### src/rtl/alu_pkg.sv
// Shared ALU definitions: command encoding, datapath width and the layout of
// a buffered result entry.
package alu_pkg;

    typedef enum logic [2:0] {
        CMD_ADD  = 3'd0,
        CMD_SUB  = 3'd1,
        CMD_XOR  = 3'd2,
        CMD_SLT  = 3'd3,
        CMD_AND  = 3'd4,
        CMD_NAND = 3'd5,
        CMD_NOR  = 3'd6,
        CMD_OR   = 3'd7
    } alu_cmd_e;

    localparam int unsigned ALU_WIDTH  = 32;
    localparam int unsigned ALU_CMD_W  = 3;
    // Non-result bits of an entry: command, carry, overflow, zero.
    localparam int unsigned ALU_META_W = ALU_CMD_W + 3;

    typedef struct packed {
        alu_cmd_e               command;
        logic [ALU_WIDTH-1:0]   result;
        logic                   carry;
        logic                   overflow;
        logic                   zero;
    } alu_entry_t;

    localparam int unsigned ALU_ENTRY_W = $bits(alu_entry_t);

    // Only the adder/subtractor produce meaningful carry and overflow.
    function automatic logic alu_has_flags(input logic [ALU_CMD_W-1:0] cmd);
        return (cmd == CMD_ADD) || (cmd == CMD_SUB);
    endfunction

endpackage

### src/rtl/alu_result_fifo.sv
// Generic WIDTH x DEPTH synchronous FIFO; output is the storage word at the
// read pointer, so the head entry is visible without a read strobe.
module alu_result_fifo #(
    parameter int unsigned WIDTH = 38,
    parameter int unsigned DEPTH = 2
) (
    input  logic             clk,
    input  logic             rst_n,
    input  logic             i_push,
    input  logic [WIDTH-1:0] i_data,
    input  logic             i_pop,
    output logic [WIDTH-1:0] o_data,
    output logic             o_full,
    output logic             o_empty
);

    localparam int unsigned AW = $clog2(DEPTH);
    localparam int unsigned CW = AW + 1;
    localparam logic [CW-1:0] FULL_CNT = CW'(DEPTH);

    logic [WIDTH-1:0] r_mem [DEPTH];
    logic [AW-1:0]    r_wr_ptr;
    logic [AW-1:0]    r_rd_ptr;
    logic [CW-1:0]    r_count;
    logic             w_push;
    logic             w_pop;

    assign o_full  = (r_count == FULL_CNT);
    assign o_empty = (r_count == '0);
    assign w_push  = i_push && !o_full;
    assign w_pop   = i_pop && !o_empty;
    assign o_data  = r_mem[r_rd_ptr];

    always_ff @(posedge clk or negedge rst_n) begin
        if (!rst_n) begin
            for (int unsigned i = 0; i < DEPTH; i++) begin
                r_mem[i] <= '0;
            end
        end else if (w_push) begin
            r_mem[r_wr_ptr] <= i_data;
        end
    end

    always_ff @(posedge clk or negedge rst_n) begin
        if (!rst_n) begin
            r_wr_ptr <= '0;
            r_rd_ptr <= '0;
            r_count  <= '0;
        end else begin
            if (w_push) begin
                r_wr_ptr <= r_wr_ptr + 1'b1;
            end
            if (w_pop) begin
                r_rd_ptr <= r_rd_ptr + 1'b1;
            end
            case ({w_push, w_pop})
                2'b10:   r_count <= r_count + 1'b1;
                2'b01:   r_count <= r_count - 1'b1;
                default: r_count <= r_count;
            endcase
        end
    end

endmodule

### src/rtl/alu_result_buffer.sv
// Registered ALU output stage: zero detect and flag masking at push, a small
// result FIFO, sticky overflow and a completed-operation counter.
module alu_result_buffer
    import alu_pkg::*;
#(
    parameter int unsigned WIDTH = ALU_WIDTH,
    parameter int unsigned DEPTH = 2,
    parameter int unsigned CNT_W = 16
) (
    input  logic             clk,
    input  logic             rst_n,
    input  logic             in_valid,
    output logic             in_ready,
    input  logic [2:0]       in_command,
    input  logic [WIDTH-1:0] in_result,
    input  logic             in_carryout,
    input  logic             in_overflow,
    output logic             out_valid,
    input  logic             out_ready,
    output logic [2:0]       out_command,
    output logic [WIDTH-1:0] out_result,
    output logic             out_carryout,
    output logic             out_overflow,
    output logic             out_zero,
    input  logic             clear_sticky,
    output logic             sticky_overflow,
    output logic [CNT_W-1:0] op_count
);

    localparam int unsigned EW = WIDTH + ALU_META_W;

    logic          w_full;
    logic          w_empty;
    logic          w_push;
    logic          w_pop;
    logic          w_flags_ok;
    logic          w_carry_m;
    logic          w_ovf_m;
    logic          w_zero;
    logic [EW-1:0] w_wr_entry;
    logic [EW-1:0] w_rd_entry;

    logic             r_sticky;
    logic [CNT_W-1:0] r_op_count;

    // Status comes purely from FIFO occupancy, so out_ready never reaches in_ready.
    assign in_ready  = !w_full;
    assign out_valid = !w_empty;
    assign w_push    = in_valid && in_ready;
    assign w_pop     = out_valid && out_ready;

    assign w_flags_ok = alu_has_flags(in_command);
    assign w_carry_m  = in_carryout && w_flags_ok;
    assign w_ovf_m    = in_overflow && w_flags_ok;
    assign w_zero     = ~|in_result;
    assign w_wr_entry = {in_command, in_result, w_carry_m, w_ovf_m, w_zero};

    alu_result_fifo #(
        .WIDTH (EW),
        .DEPTH (DEPTH)
    ) u_fifo (
        .clk     (clk),
        .rst_n   (rst_n),
        .i_push  (w_push),
        .i_data  (w_wr_entry),
        .i_pop   (w_pop),
        .o_data  (w_rd_entry),
        .o_full  (w_full),
        .o_empty (w_empty)
    );

    assign out_command  = w_rd_entry[EW-1 -: ALU_CMD_W];
    assign out_result   = w_rd_entry[3 +: WIDTH];
    assign out_carryout = w_rd_entry[2];
    assign out_overflow = w_rd_entry[1];
    assign out_zero     = w_rd_entry[0];

    // A set in the same cycle as clear_sticky takes priority.
    always_ff @(posedge clk or negedge rst_n) begin
        if (!rst_n) begin
            r_sticky <= 1'b0;
        end else if (w_push && w_ovf_m) begin
            r_sticky <= 1'b1;
        end else if (clear_sticky) begin
            r_sticky <= 1'b0;
        end
    end

    always_ff @(posedge clk or negedge rst_n) begin
        if (!rst_n) begin
            r_op_count <= '0;
        end else if (w_pop) begin
            r_op_count <= r_op_count + 1'b1;
        end
    end

    assign sticky_overflow = r_sticky;
    assign op_count        = r_op_count;

endmodule

### config.mk
export PLATFORM = ihp-sg13g2
export DESIGN_NAME = alu_result_buffer
export DESIGN_NICKNAME = d
export VERILOG_FILES = /design/src/rtl/alu_pkg.sv /design/src/rtl/alu_result_fifo.sv /design/src/rtl/alu_result_buffer.sv
export SDC_FILE = /design/constraint.sdc
export NUM_CORES = 1
export LEC_CHECK = 0
export CAP_MARGIN = 10
export CORE_MARGIN = 25
export CORE_UTILIZATION = 44
export CTS_CLUSTER_DIAMETER = 50
export DETAILED_ROUTE_END_ITERATION = 8
export DONT_BUFFER_PORTS = 1
export SLEW_MARGIN = 20
export SYNTH_ARGS = -nofsm -noshare
export SYNTH_HDL_FRONTEND = slang
export SYNTH_SLANG_ARGS = --single-unit
### constraint.sdc
create_clock -name clk -period 1.95 [get_ports clk]
set_input_delay 0.0975 -clock clk [delete_from_list [all_inputs] [get_ports clk]]
set_output_delay 0.0975 -clock clk [all_outputs]
set_load 0.005 [all_outputs]
After elaboration in Yosys (flattened, before gate mapping)
Index checks and enable logic that the tools add are counted.
- register bits after elaboration: 97
- bits in latches: 0
- bits in writable memories: 0
- bits in read-only memories: 0
- output and inout port bits: 57
- memories kept: 0
- add/subtract/negate cells: 5
- $mul: 0
- div/mod/pow operators: 0
- $lt $le $gt $ge: 3
- equality and inequality tests: 4
- shift-type cells: 0
- muxes and demuxes: 9
- bitwise gates (word level): 2
- reduce and logical (&&, ||, !) cells: 17
- operators by type and width (cell ; count):
    $mux W38 ; 4
    $bwmux W76 ; 1
    $demux W38 S1 ; 1
    $reduce_or A32 Y1 ; 1
    $add A16 B1 Y16 const B ; 1
    $logic_and A1 B1 Y1 ; 8
    $eq A2 B2 Y1 const B ; 2
    $ge A2 B2 Y1 const B ; 2
    $not A1 Y2 ; 2
    $pmux W2 S2 ; 1
    $reduce_bool A2 Y1 ; 2
    $eq A3 B1 Y1 const B ; 1
    $logic_not A1 Y1 ; 3
    $logic_not A3 Y1 ; 1
    $add A1 B1 Y1 const B ; 2
    $add A2 B1 Y2 const B ; 1
    $eq A2 B1 Y1 const B ; 1
    $logic_not A2 Y1 ; 1
    $lt A2 B1 Y1 const B ; 1
    $mux W1 ; 2
    $sub A2 B1 Y2 const B ; 1
    $logic_or A1 B1 Y1 ; 1

Logic depth before layout (Yosys ltp)
Gate-level depths: netlist (run 1).
- depth after elaboration: 6
- mapped depth: 7
- gate-level depth less buffers: 4

Modules after synthesis
Synthesis (run 1) repeated with hierarchy kept, for this count alone.
- cell total of the unflattened synthesis: 301
- area total of the unflattened synthesis: 7816.4 µm²
- by module, submodules not included (module ; times used ; cells each ; area each (µm²) ; sequential area each (µm²)):
    alu_result_fifo ; 1 ; 226 ; 6341.3 ; 3919.1
    alu_result_buffer ; 1 ; 75 ; 1475.1 ; 832.8

Worst setup path after synthesis (run 1)
No wires, ideal clock.
- kind: flip-flop to flip-flop
- from: register u_fifo.r_count[0]
- to: register r_op_count[14] (netlist: op_count[14])
- library setup time: 0.123 ns
- arrival time: 0.970 ns
- slack: 0.857 ns
- stages on the path, launching flop included: 6
- path through: dfrbpq_1 o21ai_1 buf_4 nor4_2 nand4_1 xnor2_1
- cells in the longest elaborated chain, start to end: 3
- ends and longest elaborated chain (item ; line ; text):
    start: declaration ; alu_result_fifo.sv:24 ; logic [CW-1:0] r_count;
    start signal: assignment ; alu_result_fifo.sv:57 ; 2'b10: r_count <= r_count + 1'b1;
    start signal: assignment ; alu_result_fifo.sv:58 ; 2'b01: r_count <= r_count - 1'b1;
    start signal: assignment ; alu_result_fifo.sv:59 ; default: r_count <= r_count;
    $logic_not A2 Y1 ; alu_result_fifo.sv:29 ; assign o_empty = (r_count == '0);
    $logic_not A1 Y1 ; alu_result_buffer.sv:48 ; assign out_valid = !w_empty;
    $logic_and A1 B1 Y1 ; alu_result_buffer.sv:50 ; assign w_pop = out_valid && out_ready;
    end signal: assignment ; alu_result_buffer.sv:93 ; r_op_count <= r_op_count + 1'b1;
    end: declaration ; alu_result_buffer.sv:44 ; logic [CNT_W-1:0] r_op_count;
Every way passes these cells.
A chain may end at the register's enable or synchronous reset.

Final worst setup path (run 1)
- from: register u_fifo.r_rd_ptr
- to: output port out_result[19]
- cells in the longest elaborated chain, start to end: 4
- ends and longest elaborated chain (item ; line ; text):
    start: declaration ; alu_result_fifo.sv:23 ; logic [AW-1:0] r_rd_ptr;
    start signal: assignment ; alu_result_fifo.sv:54 ; r_rd_ptr <= r_rd_ptr + 1'b1;
    $not A1 Y2 (implied by the code) ; alu_result_fifo.sv:32 ; assign o_data = r_mem[r_rd_ptr];
    $mux W38 (implied by the code) (3 in a row) ; alu_result_fifo.sv:32 ;
    end: declaration ; alu_result_buffer.sv:21 ; output logic [WIDTH-1:0] out_result,
Every way passes these cells. The select of a mux whose other input is x is not followed.

==> results of run 1 <==
-- layout by cell type, fill, tap and decap left out, types with 2 or more instances in the layout --
cell,instances
dlygate4sd3_1,44
inv_1,21
mux2_1,110
xor2_1,2
nor3_1,2
dfrbpq_1,97
buf_16,2
nand2_1,12
buf_8,17
buf_2,7
o21ai_1,8
a21oi_1,3
nand3_1,5
nand2b_1,3
nor4_1,8
nor2_1,5
buf_4,2
nand4_1,6
buf_1,11
xnor2_1,16
-- cell type report --
| type | count | area share |
|---|---|---|
| inverters | 6 | 0.00360 |
| multi-input cells | 187 | 0.311 |
| repair buffers | 66 | 0.109 |
| clock buffers | 17 | 0.0432 |
| clock inverters | 15 | 0.00901 |
| flip-flops and latches | 97 | 0.524 |
-- sequential cells by signal, indices dropped and copies added, names as in the netlist --
name / flops
op_count: 16
sticky_overflow: 1
u_fifo.r_count: 2
u_fifo.r_mem: 76
u_fifo.r_rd_ptr: 1
u_fifo.r_wr_ptr: 1
-- worst max-delay path by stage --
stage,endpoint,start,cells past startpoint,slack [ns]
finish,out_result[19],u_fifo.r_rd_ptr$_DFFE_PN0P_,3,0.58
CTS,out_result[19],u_fifo.r_rd_ptr$_DFFE_PN0P_,3,0.51
detailed placement,u_fifo.r_mem[47]$_DFFE_PN0P_,u_fifo.r_count[0]$_DFFE_PN0P_,4,0.58
global placement,u_fifo.r_mem[73]$_DFFE_PN0P_,u_fifo.r_count[0]$_DFFE_PN0P_,4,0.59
floorplan,op_count[14]$_DFFE_PN0P_,u_fifo.r_count[0]$_DFFE_PN0P_,5,0.86
global route,out_result[19],u_fifo.r_rd_ptr$_DFFE_PN0P_,3,0.45
-- power breakdown --
group,total (mW),switching [mW],internal (mW)
logic,1.65,0.628,1.02
registers,4.16,0.323,3.84
clock network,1.15,0.512,0.642
total,6.96,1.46,5.50
-- routing by layer --
layer   vias up  GRT usage  wire (um)  share of wire
Metal3       11      0.104       7240           0.49
Metal1     1313          -          -              -
Metal4        0          0        106         0.0072
Metal2     1230      0.139       7320           0.50
Metal5        -          0          0              0
-- worst max-delay path, stage by stage (launching register included) --
cell and delay (ns):
dfrbpq_1 0.31, buf_2 0.20, buf_1 0.20, mux2_1 0.23
-- cells by family (layout without fill, tap and decap cells) --
kind of cell,after synthesis,count (layout),synth area share
DFF,97,97,0.615
AOI/OAI and AO/OA,11,11,0.0129
muxes,110,110,0.258
xor gates and xnor gates,18,18,0.0338
and+or+nand+nor,48,48,0.0591
buffers and inverters,21,104,0.0216
-- timing repair --
action,in CTS,in global routing
gates resized for setup,0,0
hold buffers,43,3
hold endpoints to repair,175,37
==> impl_metrics.csv, run 1 <==
group,metric,value,unit
outcome,status,"complete, but fails checks",
outcome,violations,"fanout limit",
worst_setup_path,r2r-end,"u_fifo.r_mem[70]$_DFFE_PN0P_",
global_route,grt_pass1_wl,22000,um
sta,slew_violations,0,
worst_setup_path,reg2reg_depth,4,
synthesis,yosysTopAreaCellShare,0.615,
hold_path,whs_endpoint,"u_fifo.r_rd_ptr$_DFFE_PN0P_",
floorplanning,fp.dieH,183,um
cells_and_area,fin_cells,388,
sta,rsz0062_at_grt,"false",
synthesis,postSynthAreaPerCell,25.4,um^2
worst_setup_path,cp-start-kind,"flop",
floorplanning,core-area,17000,um^2
hold_path,worstHoldStart,"out_ready",
worst_setup_path,crit_arrival,1.27,ns
sta,setup_violations,0,
clocking,path_clk_slew,0.04,ns
cells_and_area,final_core_util,0.534,
clocking,postCtsSetupBuffers,0,
run,maxCapViolCount,0,
synthesis,ys_seq_elements,97,
route,final_antenna_net_count,0,
power,fin_total_pwr,6.96,mW
synthesis,synth.most_common_cell,"mux2_1",
synthesis,synthFlopType,"dfrbpq_1",
clocking,clockRootBuffer,"buf_4",
cells_and_area,fillers,869,
placement,dp.cells,310,
power,power_leakage,565,nW
placement,dp_slack,0.584,ns
clocking,clockBufferDepth,2,
synthesis,netlist_instances,305,
hold_path,hp-class,"in -> reg",
cells_and_area,layout.nets,417,
sta,hold_ws,0.0200,ns
global_route,grt_use_total,0.0598,
worst_setup_path,reg2reg_from,"u_fifo.r_count[0]$_DFFE_PN0P_",
floorplanning,die_w,183,um
global_route,grt_overflow,0,
worst_setup_path,critPathRequiredTime,1.85,ns
worst_setup_path,path_max_fanout,7,
placement,dpl.hpwl,10400,um
worst_setup_path,worstSetupPathType,"reg -> out",
power,peakVddDrop,4.64,mV
clocking,htree_levels,4,
sta,finalSetupTns,0,ns
sta,fin_crit_sh,0.703,
cells_and_area,synthToLayoutAreaGrowth,17.2,%
cells_and_area,insertedDiodeCount,0,
synthesis,ys_top_cells_by_area,"dfrbpq_1 (61%), mux2_1 (26%), xnor2_1 (3.0%), nand2_1 (1.1%), nor4_1 (1.1%)",
synthesis,yosys_warnings,1,
sta,fmax,729,MHz
sta,worst_slack,0.579,ns
cells_and_area,stdcell_area,9060,um^2
cells_and_area,multi_input_area,2810,um^2
placement,place_area,7780,um^2
placement,gp_congestion,0.538,
sta,fin_skew,0.00393,ns
route,drt-total-wl,14700,um
route,wl_per_cell,37.8,um
floorplanning,die_area,33300,um^2
clocking,tritoncts,"done",
floorplanning,num_rows,34,
route,drt-pass1-iter-count,4,
sta,period_minus_slack,1.37,ns
clocking,cts_sinks,97,
placement,port_buffers,0,
route,drc,0,
global_route,grt_max_degree,98,
synthesis,synth_area,7730,um^2
hold_path,holdPathStages,2,
synthesis,synth_commonest_cells,"mux2_1 (110), dfrbpq_1 (97), xnor2_1 (16)",
worst_setup_path,rrSetupSlack,0.63,ns
route,via_count,2554,
floorplanning,initial_utilization,0.456,
synthesis,syn-num-nets,347,
route,drt_iter0_drc,100,
cells_and_area,seq_area,4750,um^2
sta,max-slew-margin-rel,0.840,
clocking,cts_buffers,17,
synthesis,yosys.cell_types.count,24,
synthesis,yosysSeqAreaShare,0.615,
sta,tightest_slew,0.400,ns
floorplanning,ios,99,
worst_setup_path,worstSetupEndpointType,"output port",
power,pwr_density_cell,768,nW/um^2
sta,drv_fanout,3,
floorplanning,tap_cells,0,
cells_and_area,drive_gt1_frac,0.0773,
clocking,clk_latency,0.33,ns
sta,timing_hold_violations_final,0,
route,vias_per_cell,6.58,
global_route,grt_pass1_vias,2870,
synthesis,yosysTopAreaCell,"dfrbpq_1",
global_route,antenna_found_initial,0,
Note: power is estimated with default switching activity, not from simulation.
==> inputs of run 2 (changes only) <==
==> constraint.sdc (replaced) <==
create_clock -name clk -period 1.3 [get_ports clk]
set_input_delay 0.065 -clock clk [delete_from_list [all_inputs] [get_ports clk]]
set_output_delay 0.065 -clock clk [all_outputs]
set_load 0.005 [all_outputs]
==> run 2 against run 1 <==
The run ends with hold timing, fanout limit unresolved. Largest cell class unchanged. Wire length increased by 1.1%. Critical endpoint is now out_result[1]. Worst setup slack got worse by 0.48 ns. Clock power increased by 51%. Clock skew shrank 0.0020 ns. Cell count rose by 1.5%. Critical path depth stayed put. Non-clock buffer count grew 6. Sequential power up 50%. Combinational power is 51% higher. First-iteration DRC count rose by 54%. Total power increased by 50%.
==> impl_metrics.csv, run 2 (synthesis gave the netlist of run 1 again) <==
group,metric,value,unit
outcome,status,"complete, but fails checks",
outcome,violations,"hold timing, fanout limit",
placement,port_buffers,0,
placement,dpl.hpwl,10500,um
route,final_antenna_net_count,0,
global_route,grt_use_total,0.0603,
sta,hold_ws,-0.167,ns
floorplanning,die_w,183,um
worst_setup_path,cp.buffers_inverters,2,
cells_and_area,synthToLayoutAreaGrowth,16.8,%
sta,period_minus_slack,1.20,ns
worst_setup_path,worstSetupEndpointType,"output port",
cells_and_area,layout.nets,423,
sta,setup_violations,0,
clocking,hold_buffers,43,
route,drt-total-wl,14800,um
sta,finalSetupTns,0,ns
clocking,clockBufferDepth,2,
power,p_comb_frac,0.239,
floorplanning,die_area,33300,um^2
run,maxCapViolCount,0,
global_route,antenna_found_initial,0,
power,power_switching,2.19,mW
cells_and_area,layout_common_cells,"mux2_1 (110), dfrbpq_1 (97), dlygate4sd3_1 (43)",
worst_setup_path,crit_path_top_delay_cell,"dfrbpq_1",
clocking,cts_sinks,97,
worst_setup_path,worstPathCellList,"buf_2 > buf_2 > mux2_1",
cells_and_area,seq_area,4750,um^2
worst_setup_path,cp_top_family,"buffers and inverters",
worst_setup_path,worstSetupPathType,"reg -> out",
cells_and_area,insertedDiodeCount,0,
power,clockPowerShare,0.166,
cells_and_area,multi_input_area,2820,um^2
power,power_frac_seq,0.595,
sta,worst_slack,0.0982,ns
power,switching_share,0.210,
clocking,clk_latency,0.34,ns
sta,tightest_slew,0.321,ns
floorplanning,initial_utilization,0.456,
worst_setup_path,max_stage_delay,0.23,ns
global_route,grt_pass1_vias,2917,
worst_setup_path,crit_arrival,1.14,ns
cells_and_area,final_common_cell,"mux2_1",
global_route,grt_overflow,0,
sta,drv_fanout,1,
floorplanning,fp.dieH,183,um
sta,max-slew-margin-rel,0.872,
global_route,grt_pass1_wl,22000,um
sta,fin_crit_sh,0.924,
sta,fmax,832,MHz
placement,gp_congestion,0.537,
power,intPower,8.26,mW
sta,fin_skew,0.00188,ns
sta,rsz0062_at_grt,"false",
clocking,tritoncts,"done",
floorplanning,core-area,17000,um^2
route,vias_per_cell,6.58,
power,pwr_density_cell,1160,nW/um^2
clocking,clockRootBuffer,"buf_4",
route,drt-pass1-iter-count,4,
route,drt_iter0_drc,154,
power,peakVddDrop,6.81,mV
worst_setup_path,path_max_fanout,8,
floorplanning,tap_cells,0,
clocking,htree_levels,4,
clocking,path_clk_slew,0.04,ns
worst_setup_path,cp-start-kind,"flop",
power,power_leakage,565,nW
route,wl_per_cell,37.6,um
hold_path,hp-class,"in -> async",
placement,dp_slack,0.0898,ns
floorplanning,num_rows,34,
global_route,grt_max_degree,98,
floorplanning,ios,99,
cells_and_area,drive_gt1_frac,0.0812,
sta,timing_hold_violations_final,97,
cells_and_area,largest_register,"u_fifo.r_mem",
cells_and_area,fillers,876,
worst_setup_path,cpMostUsedCell,"buf_2",
sta,slew_violations,0,
worst_setup_path,critPathRequiredTime,1.24,ns
route,via_count,2593,
clocking,cts_buffers,17,
route,drc,0,
cells_and_area,largest_register_ffs,76,
## run 2: changes by cell type in the layout (fill, tap and decap cells not counted)
cell,delta
buf_4,+1
nand2_2,+1
nand2_1,-1
buf_1,+6
buf_16,-2
buf_2,+2
dlygate4sd3_1,-1
## run 2: layout make-up
class                      instances  share of cell area
inverter                           6             0.00361
timing repair buffer              72               0.106
multi-input combinational        187               0.312
sequential                        97               0.526
clock buffer                      17              0.0434
clock inverter                    15             0.00904
## run 2: worst paths after layout
| path | endpoint | slack, ns | from | depth (start not counted) |
|---|---|---|---|---|
| worst min register to register | u_fifo.r_mem[39]$_DFFE_PN0P_ | 0.29 | u_fifo.r_mem[39]$_DFFE_PN0P_ | 2 |
| worst max register to register | sticky_overflow$_DFFE_PN0P_ | 0.1 | u_fifo.r_count[0]$_DFFE_PN0P_ | 5 |
| worst min-delay path | op_count[14]$_DFFE_PN0P_ | -0.17 | rst_n | 0 |
| min in group clk | u_fifo.r_mem[0]$_DFFE_PN0P_ | 0.01 | in_result[20] | 4 |
| worst max-delay path | out_result[1] | 0.1 | u_fifo.r_rd_ptr$_DFFE_PN0P_ | 3 |
| max in group asynchronous | u_fifo.r_mem[46]$_DFFE_PN0P_ | 1.39 | rst_n | 0 |
## run 2: metal layers
metal   up-vias  global-route usage  routed length (um)
Metal5        -                   0                   0
Metal2     1247               0.142                7490
Metal4        0                   0                 219
Metal1     1324                   -                   -
Metal3       22               0.103                7120
## run 2: through the flow
stage | std cells | cell area, um^2 | power (mW) | util
3_3_place_gp | 315 | 7830 | 8.66 | 0.461
3_5_place_dp | 315 | 7830 | 8.71 | 0.461
4_1_cts | 390 | 9000 | 10.6 | 0.531
5_1_grt | 394 | 9040 | 10.9 | 0.533
2_1_floorplan | 305 | 7730 | 8.02 | -
6_report | 394 | 9040 | 10.5 | 0.533
## run 2: timing repair
| item | in CTS | in global routing |
|---|---|---|
| endpoints found under the hold margin | 180 | 97 |
| setup buffers | 0 | 4 |
| setup endpoints to repair | 0 | 5 |
| gates resized for setup | 0 | 1 |
## run 2: power by group through the flow
stage / Sequential, mW / Clock [mW] / Combinational, mW
global placement: 6.24 / 0 / 2.43
detailed placement: 6.27 / 0 / 2.45
global route: 6.32 / 1.89 / 2.74
finish: 6.22 / 1.74 / 2.49
floorplan: 6.10 / 0 / 1.92
CTS: 6.23 / 1.78 / 2.57
## run 2: worst reg2reg max path, stage by stage, from the launching register on
cell	delay, ns
dfrbpq_1	0.25
nand2b_1	0.13
buf_1	0.14
nand2_2	0.10
o21ai_1	0.10
dlygate4sd3_1	0.38
==> inputs of run 3 (changes only) <==
--- a/config.mk
+++ b/config.mk
@@ -6,11 +6,13 @@
 export NUM_CORES = 1
 export LEC_CHECK = 0
 export CAP_MARGIN = 10
+export CORE_ASPECT_RATIO = 1.75
 export CORE_MARGIN = 25
 export CORE_UTILIZATION = 44
 export CTS_CLUSTER_DIAMETER = 50
 export DETAILED_ROUTE_END_ITERATION = 8
 export DONT_BUFFER_PORTS = 1
+export PLACE_DENSITY = 0.65
 export SLEW_MARGIN = 20
 export SYNTH_ARGS = -nofsm -noshare
 export SYNTH_HDL_FRONTEND = slang
==> constraint.sdc (replaced) <==
create_clock -name clk -period 1.2 [get_ports clk]
set_input_delay 0.06 -clock clk [delete_from_list [all_inputs] [get_ports clk]]
set_output_delay 0.06 -clock clk [all_outputs]
set_load 0.005 [all_outputs]
==> run 3 against run 2 <==
Clock skew increased by 0.0016 ns. Sequential share of layout area decreased by 2.1 points. Hold slack improved by 0.037 ns. The run still ends with hold timing, fanout limit unresolved. Clock-buffer cell count unchanged. Clock power increased by 74%. Largest cell class unchanged.
==> impl_metrics.csv, run 3 (synthesis gave the netlist of run 1 again) <==
group,metric,value,unit
cells_and_area,multi_input_area,2820,um^2
placement,gp_congestion,0.537,
floorplanning,initial_utilization,0.448,
sta,fin_skew,0.00348,ns
clocking,htree_levels,4,
placement,place_area,7860,um^2
clocking,clk_latency,0.30,ns
route,via_count,2588,
cells_and_area,final_core_util,0.545,
power,peakVddDrop,14.2,mV
global_route,grt_overflow,0,
floorplanning,fp.dieH,225,um
cells_and_area,insertedDiodeCount,0,
placement,dpl.hpwl,10900,um
clocking,clockRootBuffer,"buf_8",
power,p_comb_frac,0.221,
worst_setup_path,worstSetupEndpointType,"flop",
cells_and_area,stdcell_area,9420,um^2
cells_and_area,seq_area,4750,um^2
global_route,grt_use_total,0.0636,
sta,setup_violations,0,
cells_and_area,drive_gt1_frac,0.0927,
sta,drv_fanout,1,
outcome,violations,"hold timing, fanout limit",
cells_and_area,synthToLayoutAreaGrowth,21.8,%
cells_and_area,largest_register_ffs,76,
worst_setup_path,reg2reg_depth,5,
cells_and_area,largest_register,"u_fifo.r_mem",
route,vias_per_cell,6.49,
clocking,cts_sinks,97,
global_route,grt_pass1_wl,22500,um
power,power_frac_seq,0.537,
route,drt_iter0_drc,129,
run,maxCapViolCount,0,
sta,slew_violations,0,
floorplanning,num_rows,46,
clocking,tritoncts,"done",
worst_setup_path,r2r-end,"op_count[14]$_DFFE_PN0P_",
power,pwr_density_cell,1330,nW/um^2
global_route,antenna_found_initial,0,
route,wl_per_cell,37.9,um
floorplanning,die_area,33900,um^2
clocking,clockBufferDepth,2,
worst_setup_path,rrSetupSlack,0.05,ns
floorplanning,ios,99,
global_route,grt_pass1_vias,2924,
sta,fin_crit_sh,0.957,
route,final_antenna_net_count,0,
outcome,status,"complete, but fails checks",
global_route,grt_max_degree,98,
power,clockPowerShare,0.242,
sta,max-slew-margin-rel,0.876,
worst_setup_path,cp-start-kind,"flop",
cells_and_area,fillers,862,
cells_and_area,layout.nets,428,
clocking,hold_buffers,42,
route,drt-pass1-iter-count,4,
worst_setup_path,worstSetupPathType,"reg -> reg",
floorplanning,tap_cells,0,
sta,finalSetupTns,0,ns
sta,period_minus_slack,1.15,ns
sta,rsz0062_at_grt,"true",
cells_and_area,final_common_cell,"mux2_1",
worst_setup_path,reg2reg_from,"op_count[3]$_DFFE_PN0P_",
clocking,path_clk_slew,0.03,ns
sta,fmax,871,MHz
sta,timing_hold_violations_final,97,
route,drt-total-wl,15100,um
hold_path,hp-class,"in -> async",
floorplanning,core-area,17300,um^2
floorplanning,die_w,150,um
cells_and_area,layout_common_cells,"mux2_1 (110), dfrbpq_1 (96), dlygate4sd3_1 (42)",
worst_setup_path,crit_arrival,1.32,ns
power,switching_share,0.202,
power,power_leakage,572,nW
power,power_switching,2.52,mW
clocking,cts_buffers,17,
worst_setup_path,path_max_fanout,8,
placement,port_buffers,0,
route,drc,0,
worst_setup_path,critPathRequiredTime,1.37,ns
sta,hold_ws,-0.129,ns
sta,tightest_slew,0.311,ns
power,intPower,9.97,mW
==> run 3: worst max-delay path by stage <==
stage | from | endpoint | slack (ns) | cells after the start
2_1_floorplan | u_fifo.r_count[0]$_DFFE_PN0P_ | op_count[14]$_DFFE_PN0P_ | 0.11 | 5
3_3_place_gp | u_fifo.r_count[1]$_DFFE_PN0P_ | u_fifo.r_mem[44]$_DFFE_PN0P_ | 0.11 | 5
3_5_place_dp | op_count[1]$_DFFE_PN0P_ | op_count[15]$_DFFE_PN0P_ | 0.07 | 5
4_1_cts | u_fifo.r_rd_ptr$_DFFE_PN0P_ | out_result[12] | 0.002 | 3
5_1_grt | op_count[2]$_DFFE_PN0P_ | op_count[14]$_DFFE_PN0P_ | -0.02 | 5
6_report | op_count[3]$_DFFE_PN0P_ | op_count[14]$_DFFE_PN0P_ | 0.05 | 5
==> run 3: power by group through the flow <==
stage	sequential, mW	clock, mW	combinational [mW]
5_1_grt	6.81	3.21	3.03
4_1_cts	6.72	3.09	2.83
3_5_place_dp	6.74	0	2.71
6_report	6.71	3.03	2.76
3_3_place_gp	6.71	0	2.67
2_1_floorplan	6.61	0	2.08
==> run 3: repair_timing <==
action / 4_1_cts / 5_1_grt
hold endpoints to repair: 176 / 66
gates resized for setup: 0 / 5
setup buffers: 0 / 4
setup endpoints to repair: 0 / 38
==> run 3: layer usage <==
layer	track usage	wire length (um)	vias up
Metal2	0.155	8230	1227
Metal1	-	-	1342
Metal4	0.00362	132	0
Metal3	0.101	6750	19
Metal5	0	0	-
==> run 3: final cells by class <==
class | count | area share
Multi-Input combinational cell | 187 | 0.299
Sequential cell | 97 | 0.505
Timing Repair Buffer | 77 | 0.105
Clock buffer | 17 | 0.0795
Clock inverter | 15 | 0.00867
Inverter | 6 | 0.00347
==> run 3: per-stage QoR <==
stage | power [mW] | setup WS, ns | instances
2_1_floorplan | 8.69 | 0.107 | 305
3_3_place_gp | 9.38 | 0.111 | 321
3_5_place_dp | 9.45 | 0.0651 | 321
4_1_cts | 12.6 | 0.00164 | 395
5_1_grt | 13.0 | -0.0206 | 399
6_report | 12.5 | 0.0513 | 399
==> run 3: critical path, cell delays in order, from the launching register on <==
cell and delay [ns]:
dfrbpq_1 0.18, nand4_1 0.17, nor4_2 0.23, buf_4 0.18, nand4_1 0.15, xnor2_1 0.12
